### config.mk
export PLATFORM = asap7
export DESIGN_NAME = of_stage
export DESIGN_NICKNAME = d
export VERILOG_FILES = /design/src/rtl/risc_pkg.sv /design/src/rtl/register_file.sv /design/src/rtl/of_stage.sv
export SDC_FILE = /design/constraint.sdc
export NUM_CORES = 2
export LEC_CHECK = 0
export ABC_CLOCK_PERIOD_IN_PS = 370
export BUFFER_PORTS_ARGS = -buffer_cell BUFx3_ASAP7_75t_R
export CORE_UTILIZATION = 42
export CORNER = BC
export DETAILED_ROUTE_END_ITERATION = 10
export GPL_TIMING_DRIVEN = 0
export PLACE_DENSITY_LB_ADDON = 0.1
export SLEW_MARGIN = 20
export SYNTH_ARGS = -nofsm -noshare
export SYNTH_HDL_FRONTEND = slang
export SYNTH_SLANG_ARGS = --single-unit
### constraint.sdc
# times in ps, capacitances in fF
create_clock -name Clk -period 370 [get_ports Clk]
set_input_delay 55.5 -clock Clk [delete_from_list [all_inputs] [get_ports Clk]]
set_output_delay 55.5 -clock Clk [all_outputs]
set_load 0.5 [all_outputs]
### src/rtl/risc_pkg.sv
// Shared definitions for the 5-stage RISC pipeline: opcode map, instruction
// field positions, immediate modifier codes and operand-usage helpers.
package risc_pkg;

  localparam int NREG = 16;
  localparam logic [3:0] RA_IDX = 4'd15;

  typedef enum logic [4:0] {
    OP_ADD  = 5'd0,
    OP_SUB  = 5'd1,
    OP_MUL  = 5'd2,
    OP_DIV  = 5'd3,
    OP_MOD  = 5'd4,
    OP_CMP  = 5'd5,
    OP_AND  = 5'd6,
    OP_OR   = 5'd7,
    OP_NOT  = 5'd8,
    OP_MOV  = 5'd9,
    OP_LSL  = 5'd10,
    OP_LSR  = 5'd11,
    OP_ASR  = 5'd12,
    OP_NOP  = 5'd13,
    OP_LD   = 5'd14,
    OP_ST   = 5'd15,
    OP_BEQ  = 5'd16,
    OP_BGT  = 5'd17,
    OP_B    = 5'd18,
    OP_CALL = 5'd19,
    OP_RET  = 5'd20
  } opcode_e;

  typedef enum logic [1:0] {
    MOD_SEXT  = 2'b00,
    MOD_ZEXT  = 2'b01,
    MOD_HIGH  = 2'b10,
    MOD_SEXT2 = 2'b11
  } imm_mod_e;

  // Instruction field bit positions.
  localparam int OPC_HI = 31;
  localparam int OPC_LO = 27;
  localparam int I_BIT  = 26;
  localparam int RD_HI  = 25;
  localparam int RD_LO  = 22;
  localparam int RS1_HI = 21;
  localparam int RS1_LO = 18;
  localparam int RS2_HI = 17;
  localparam int RS2_LO = 14;
  localparam int IMM_HI = 17;
  localparam int OFF_HI = 26;

  localparam logic [31:0] NOP_WORD = {OP_NOP, 27'd0};

  // Arithmetic/logic/shift group (add .. asr).
  function automatic logic is_alu(input logic [4:0] op);
    return op <= OP_ASR;
  endfunction

  // Instructions that read the rs1 field.
  function automatic logic uses_rs1(input logic [4:0] op);
    return (is_alu(op) && op != OP_NOT && op != OP_MOV) ||
           op == OP_LD || op == OP_ST;
  endfunction

  // Register-form ALU instructions read the rs2 field.
  function automatic logic uses_rs2(input logic [4:0] op, input logic ibit);
    return is_alu(op) && !ibit;
  endfunction

  // Expand the 18-bit immediate field according to its modifier bits.
  function automatic logic [31:0] make_imm(input logic [17:0] imm);
    logic [31:0] val;
    case (imm[17:16])
      MOD_ZEXT: val = {16'h0000, imm[15:0]};
      MOD_HIGH: val = {imm[15:0], 16'h0000};
      default:  val = {{16{imm[15]}}, imm[15:0]};
    endcase
    return val;
  endfunction

endpackage

### src/rtl/register_file.sv
// 16x32 architectural register file: three combinational read ports with
// write-through bypass, one synchronous write port, synchronous clear.
module register_file
  import risc_pkg::*;
(
  input  logic        clk,
  input  logic        rst_n,
  input  logic        we,
  input  logic [3:0]  wr_idx,
  input  logic [31:0] wr_data,
  input  logic [3:0]  rd_idx_a,
  input  logic [3:0]  rd_idx_b,
  input  logic [3:0]  rd_idx_c,
  output logic [31:0] rd_data_a,
  output logic [31:0] rd_data_b,
  output logic [31:0] rd_data_c
);

  logic [31:0] regs [NREG];

  // Register storage: cleared on reset, otherwise one write per cycle.
  always_ff @(posedge clk) begin
    if (!rst_n) begin
      // NOTE: the architecture defines every register as zero after reset, so
      // this array is cleared explicitly; it is small enough to live in flops.
      for (int i = 0; i < NREG; i++) begin
        regs[i] <= '0;
      end
    end else if (we) begin
      // NOTE: sequential state uses non-blocking assignment so every flop
      // samples pre-edge values regardless of statement order.
      regs[wr_idx] <= wr_data;
    end
  end

  // Read ports return the value being written this cycle when indices match.
  always_comb begin
    rd_data_a = (we && wr_idx == rd_idx_a) ? wr_data : regs[rd_idx_a];
    rd_data_b = (we && wr_idx == rd_idx_b) ? wr_data : regs[rd_idx_b];
    rd_data_c = (we && wr_idx == rd_idx_c) ? wr_data : regs[rd_idx_c];
  end

endmodule

### src/rtl/of_stage.sv
// Operand-fetch stage: decodes the IF instruction, reads operands, builds
// immediates and branch targets, detects load-use hazards and fills the
// OF/EX pipeline latch.
module of_stage
  import risc_pkg::*;
(
  input  logic        Clk,
  input  logic        Rst_n,
  input  logic [31:0] If_pc,
  input  logic [31:0] If_instruction,
  input  logic        If_valid,
  input  logic        IsBranchTaken,
  input  logic        Rw_we,
  input  logic [3:0]  Rw_rd,
  input  logic [31:0] Rw_data,
  output logic        Stall,
  output logic        Of_valid,
  output logic [31:0] Of_pc,
  output logic [31:0] Of_instruction,
  output logic [4:0]  Of_opcode,
  output logic [3:0]  Of_rd,
  output logic [31:0] Of_op1,
  output logic [31:0] Of_op2,
  output logic [31:0] Of_store_val,
  output logic [31:0] Of_branch_target
);

  logic [4:0]  opcode;
  logic        ibit;
  logic [3:0]  rd;
  logic [3:0]  rs1;
  logic [3:0]  rs2;
  logic [17:0] imm;
  logic [26:0] offset;
  logic        is_ret;
  logic        legal;
  logic [3:0]  idx_a;
  logic [31:0] val_a;
  logic [31:0] val_b;
  logic [31:0] val_c;
  logic [31:0] op2_val;
  logic [31:0] target;
  logic        src_hit;
  logic        hazard;

  assign opcode = If_instruction[OPC_HI:OPC_LO];
  assign ibit   = If_instruction[I_BIT];
  assign rd     = If_instruction[RD_HI:RD_LO];
  assign rs1    = If_instruction[RS1_HI:RS1_LO];
  assign rs2    = If_instruction[RS2_HI:RS2_LO];
  assign imm    = If_instruction[IMM_HI:0];
  assign offset = If_instruction[OFF_HI:0];

  assign is_ret = (opcode == OP_RET);
  assign legal  = (opcode <= OP_RET);

  // ret reads the return-address register through the rs1 port.
  assign idx_a = is_ret ? RA_IDX : rs1;

  register_file u_register_file (
    .clk       (Clk),
    .rst_n     (Rst_n),
    .we        (Rw_we),
    .wr_idx    (Rw_rd),
    .wr_data   (Rw_data),
    .rd_idx_a  (idx_a),
    .rd_idx_b  (rs2),
    .rd_idx_c  (rd),
    .rd_data_a (val_a),
    .rd_data_b (val_b),
    .rd_data_c (val_c)
  );

  assign op2_val = ibit ? make_imm(imm) : val_b;

  // Word offset, sign-extended; the add wraps modulo 2^32.
  assign target = If_pc + {{3{offset[26]}}, offset, 2'b00};

  // Load-use detection against the load currently held in the latch.
  always_comb begin
    // NOTE: every combinational output gets a default first so no path can
    // leave it unassigned and infer a latch.
    src_hit = 1'b0;
    hazard  = 1'b0;
    if (uses_rs1(opcode) && rs1 == Of_rd)         src_hit = 1'b1;
    if (uses_rs2(opcode, ibit) && rs2 == Of_rd)   src_hit = 1'b1;
    if (opcode == OP_ST && rd == Of_rd)           src_hit = 1'b1;
    if (is_ret && RA_IDX == Of_rd)                src_hit = 1'b1;
    hazard = Of_valid && (Of_opcode == OP_LD) && If_valid && src_hit;
  end

  // A taken branch squashes the stage, so it never needs IF held.
  assign Stall = hazard && !IsBranchTaken;

  // OF/EX latch: reset, then flush, then bubble, then normal capture.
  always_ff @(posedge Clk) begin
    if (!Rst_n) begin
      Of_valid         <= 1'b0;
      Of_pc            <= '0;
      Of_instruction   <= '0;
      Of_opcode        <= OP_NOP;
      Of_rd            <= '0;
      Of_op1           <= '0;
      Of_op2           <= '0;
      Of_store_val     <= '0;
      Of_branch_target <= '0;
    end else if (IsBranchTaken || hazard) begin
      Of_valid       <= 1'b0;
      Of_opcode      <= OP_NOP;
      Of_instruction <= NOP_WORD;
    end else begin
      Of_valid         <= If_valid && legal;
      Of_pc            <= If_pc;
      Of_instruction   <= If_instruction;
      Of_opcode        <= legal ? opcode : OP_NOP;
      Of_rd            <= rd;
      Of_op1           <= val_a;
      Of_op2           <= op2_val;
      Of_store_val     <= val_c;
      Of_branch_target <= target;
    end
  end

endmodule

==> flow_summary.yaml <==
outcome:
  status: "complete, no violations"
detailed_routing:
  drt-m2-wl_um: 9860
  dr.first_iter.drc_count: 2264
  firstDrtPassIters: 5
  viasPerCell: 9.70
  wirelength_um: 32600
  highest_layer: "M7"
  vias: 66700
  ant_nets: 0
  drc: 0
  m3_length_um: 15300
  dr_wl_m4_um: 5590
  wl_per_cell_um: 4.75
timing:
  slew_headroom: 0.652
  fin_crit_sh: 0.950
  fmax_mhz: 2840
  rsz0062_at_grt: "false"
  final-max-slew-violation-count: 0
  fin_crit_ps: 352
  hold_viol_final: 0
  fin_worst_skew_ps: 11.3
  finalSetupTns_ps: 0
  setup_viol: 0
  worst_pin_slew_ps: 111
cts:
  cts_tree: "done"
  clk_pin_slew_ps: 22
  numCtsBuffers: 42
  cts.path.max_buffers: 3
  clk_latency_ps: 86
  cts_root_buffer: "BUFx8"
  cts_sinks: 712
  htree_levels: 2
setup_path:
  start_kind: "flip-flop"
  reg2reg_slack_ps: 30
  reg2reg_to: "Of_branch_target[23]"
  worst-path-max-fanout: 5
  critPathRequiredTime_ps: 315
  r2r-start: "Of_rd[3]"
  cp-end-kind: "output port"
  worstSetupPathType: "reg -> out"
  rr_worst_depth: 9
  arrival_ps: 296
layout:
  fin_util: 0.458
  final_nets: 6574
  drive_gt1_frac: 0.355
  areaGrowthSynthToFinish_pct: 8.52
  fin_cells: 6877
  antenna_cells: 0
run:
  max_cap_viol_count: 0
grt:
  grt_max_degree: 26
  grt_pass1_vias: 52400
  grt_overflow: 0
  grt_first_pass_wirelength_um: 41500
  grt_use_total: 0.204
synth:
  syn_inst: 6091
  ys_seq_area_frac: 0.300
  async_flop_share: 0
  syn_nets: 6197
  ys_seq_elements: 712
  synth_ff_type: "DFFHQNx1"
  synth_area_leaders: "DFFHQNx1 30%, OA211x2 13%, AND3x1 9.2%"
  synthDistinctLibCells: 41
  yosysTopAreaCellShare: 0.300
  synth_warnings: 1
  syn_avg_cell_area_um2: 0.114
  synth_area_um2: 693
  yosysTopAreaCell: "DFFHQNx1"
placement:
  io_buffers: 257
  hpwl_um: 26500
  post-place-cells: 6724
  place_congestion: 0.724
hold_path:
  hold_path_class: "in -> reg"
  worstHoldEndpoint: "Of_instruction[9]"
  min-delay-start: "If_instruction[9]"
  hold_depth: 3
floorplan:
  die_w_um: 42.6
  dieArea_mm2: 0.00182
  num_io_pins: 308
  fp.dieH_um: 42.6
  num_rows: 150
  initial_core_util: 0.422
  core-area_mm2: 0.00164
pwr:
  ir_drop_mv: 4.36
  p_per_area_mw_per_mm2: 9960
  p_leak_nw: 526
[layout by cell type (no fill, tap or decap), types with 7 or more instances in the layout]
cell | Yosys | routed
OA21x2 | 201 | 201
OAI21x1 | 23 | 23
OAI22x1 | 27 | 27
XNOR2x2 | 16 | 16
BUFx16f | 0 | 40
NOR2x1 | 41 | 41
MAJx2 | 12 | 12
DFFHQNx1 | 712 | 712
INVx1 | 739 | 739
NAND3x1 | 11 | 11
AO32x1 | 55 | 55
AND3x1 | 728 | 728
NAND2x1 | 535 | 535
BUFx2 | 657 | 737
AO221x1 | 145 | 145
AOI21x1 | 7 | 7
AND4x1 | 20 | 20
AO31x2 | 27 | 27
AOI221x1 | 28 | 28
OR2x2 | 59 | 59
OA31x2 | 10 | 10
OR3x1 | 360 | 360
BUFx3 | 14 | 271
AOI22x1 | 27 | 27
OR4x1 | 32 | 32
AND2x2 | 74 | 74
AO21x1 | 686 | 686
XOR2x2 | 52 | 52
OA211x2 | 758 | 758
BUFx4f | 5 | 10
[metal layers]
layer,global-route usage,up-vias
M7,0,-
M6,0.00632,8
M5,0.0673,58
M4,0.112,1007
M3,0.415,6938
M2,0.401,36500
M1,-,22200
[worst max path at each step]
stage / startpoint / to / slack, ps / depth (start not counted)
after floorplan: If_instruction[29] / Of_op1[10] / 85 / 11
after global placement: If_instruction[29] / Of_op1[21] / 7 / 12
after detailed placement: If_instruction[29] / Of_op1[21] / 9 / 12
after CTS: Of_rd[3] / Stall / 14 / 7
after global routing: Of_rd[3] / Stall / 14 / 7
final: Of_rd[3] / Stall / 18 / 7
[layout make-up]
cell class                      count  area, µm²
Sequential cell                   712        208
Timing Repair Buffer              333       28.0
Inverter                          741       32.4
Buffer                            678       50.0
Multi-Input combinational cell   3960        403
Clock buffer                       63       17.9
Clock inverter                     14       2.17
Fill cell                        8906        890
Tap cell                          376       11.0
[worst max-delay path, cell delays in order (launching register included)]
cell and delay [ps]:
DFFHQNx1 63, XOR2x2 34, AND3x1 28, AOI211x1 16, OA21x2 20, OR4x1 26
INVx1 7, BUFx3 13
[report_power, final]
group	internal, mW	leakage, nW	switching, mW
clock	1.40	19.1	1.21
sequential	3.01	116	0.0479
combinational	0.797	390	1.03
[Yosys cell counts (all sizes together) (10+ instances only)]
library cell / instances
AND2: 76
AND3: 728
AND4: 20
AO21: 686
AO221: 145
AO31: 27
AO32: 55
AOI22: 27
AOI221: 28
BUF: 678
DFFHQN: 712
INV: 741
MAJ: 12
NAND2: 535
NAND3: 11
NOR2: 41
OA21: 201
OA211: 758
OA31: 10
OAI21: 23
OAI22: 27
OR2: 59
OR3: 360
OR4: 32
XNOR2: 19
XOR2: 52
[kinds of logic after synthesis]
| kind of cell | after synthesis | synth area share |
|---|---|---|
| AO/OA/AOI/OAI | 2005 | 0.323 |
| XOR/XNOR | 71 | 0.0165 |
| AND/OR/NAND/NOR | 1871 | 0.239 |
| adder cells (fa/ha/maj) | 13 | 0.00257 |
| buffers and inverters | 1419 | 0.119 |
| flip-flops | 712 | 0.300 |
[metrics by stage]
step	hold WS (ps)	cell area [µm²]	total power [mW]	setup WS (ps)
finish	6.74	752	7.49	18.4
global route	4.45	752	7.57	13.8
CTS	0.552	752	7.42	14.4
detailed placement	46.5	726	4.90	9.27
global placement	47.0	726	4.89	6.91
floorplan	44.0	693	4.39	84.7
[sequential cells by signal (all words and copies together) (netlist names), 5 cells and up]
signal and count:
Of_op1 32, u_register_file.regs 512, Of_opcode 5, Of_instruction 32, Of_store_val 32, Of_branch_target 30
Of_op2 32, Of_pc 32
[repair_timing]
action | in CTS | in global routing
hold buffers | 76 | 0
gates resized for setup | 0 | 0
setup buffers | 0 | 0
hold endpoints to repair | 198 | 0
No activity file was read; power rests on OpenSTA's default activity.
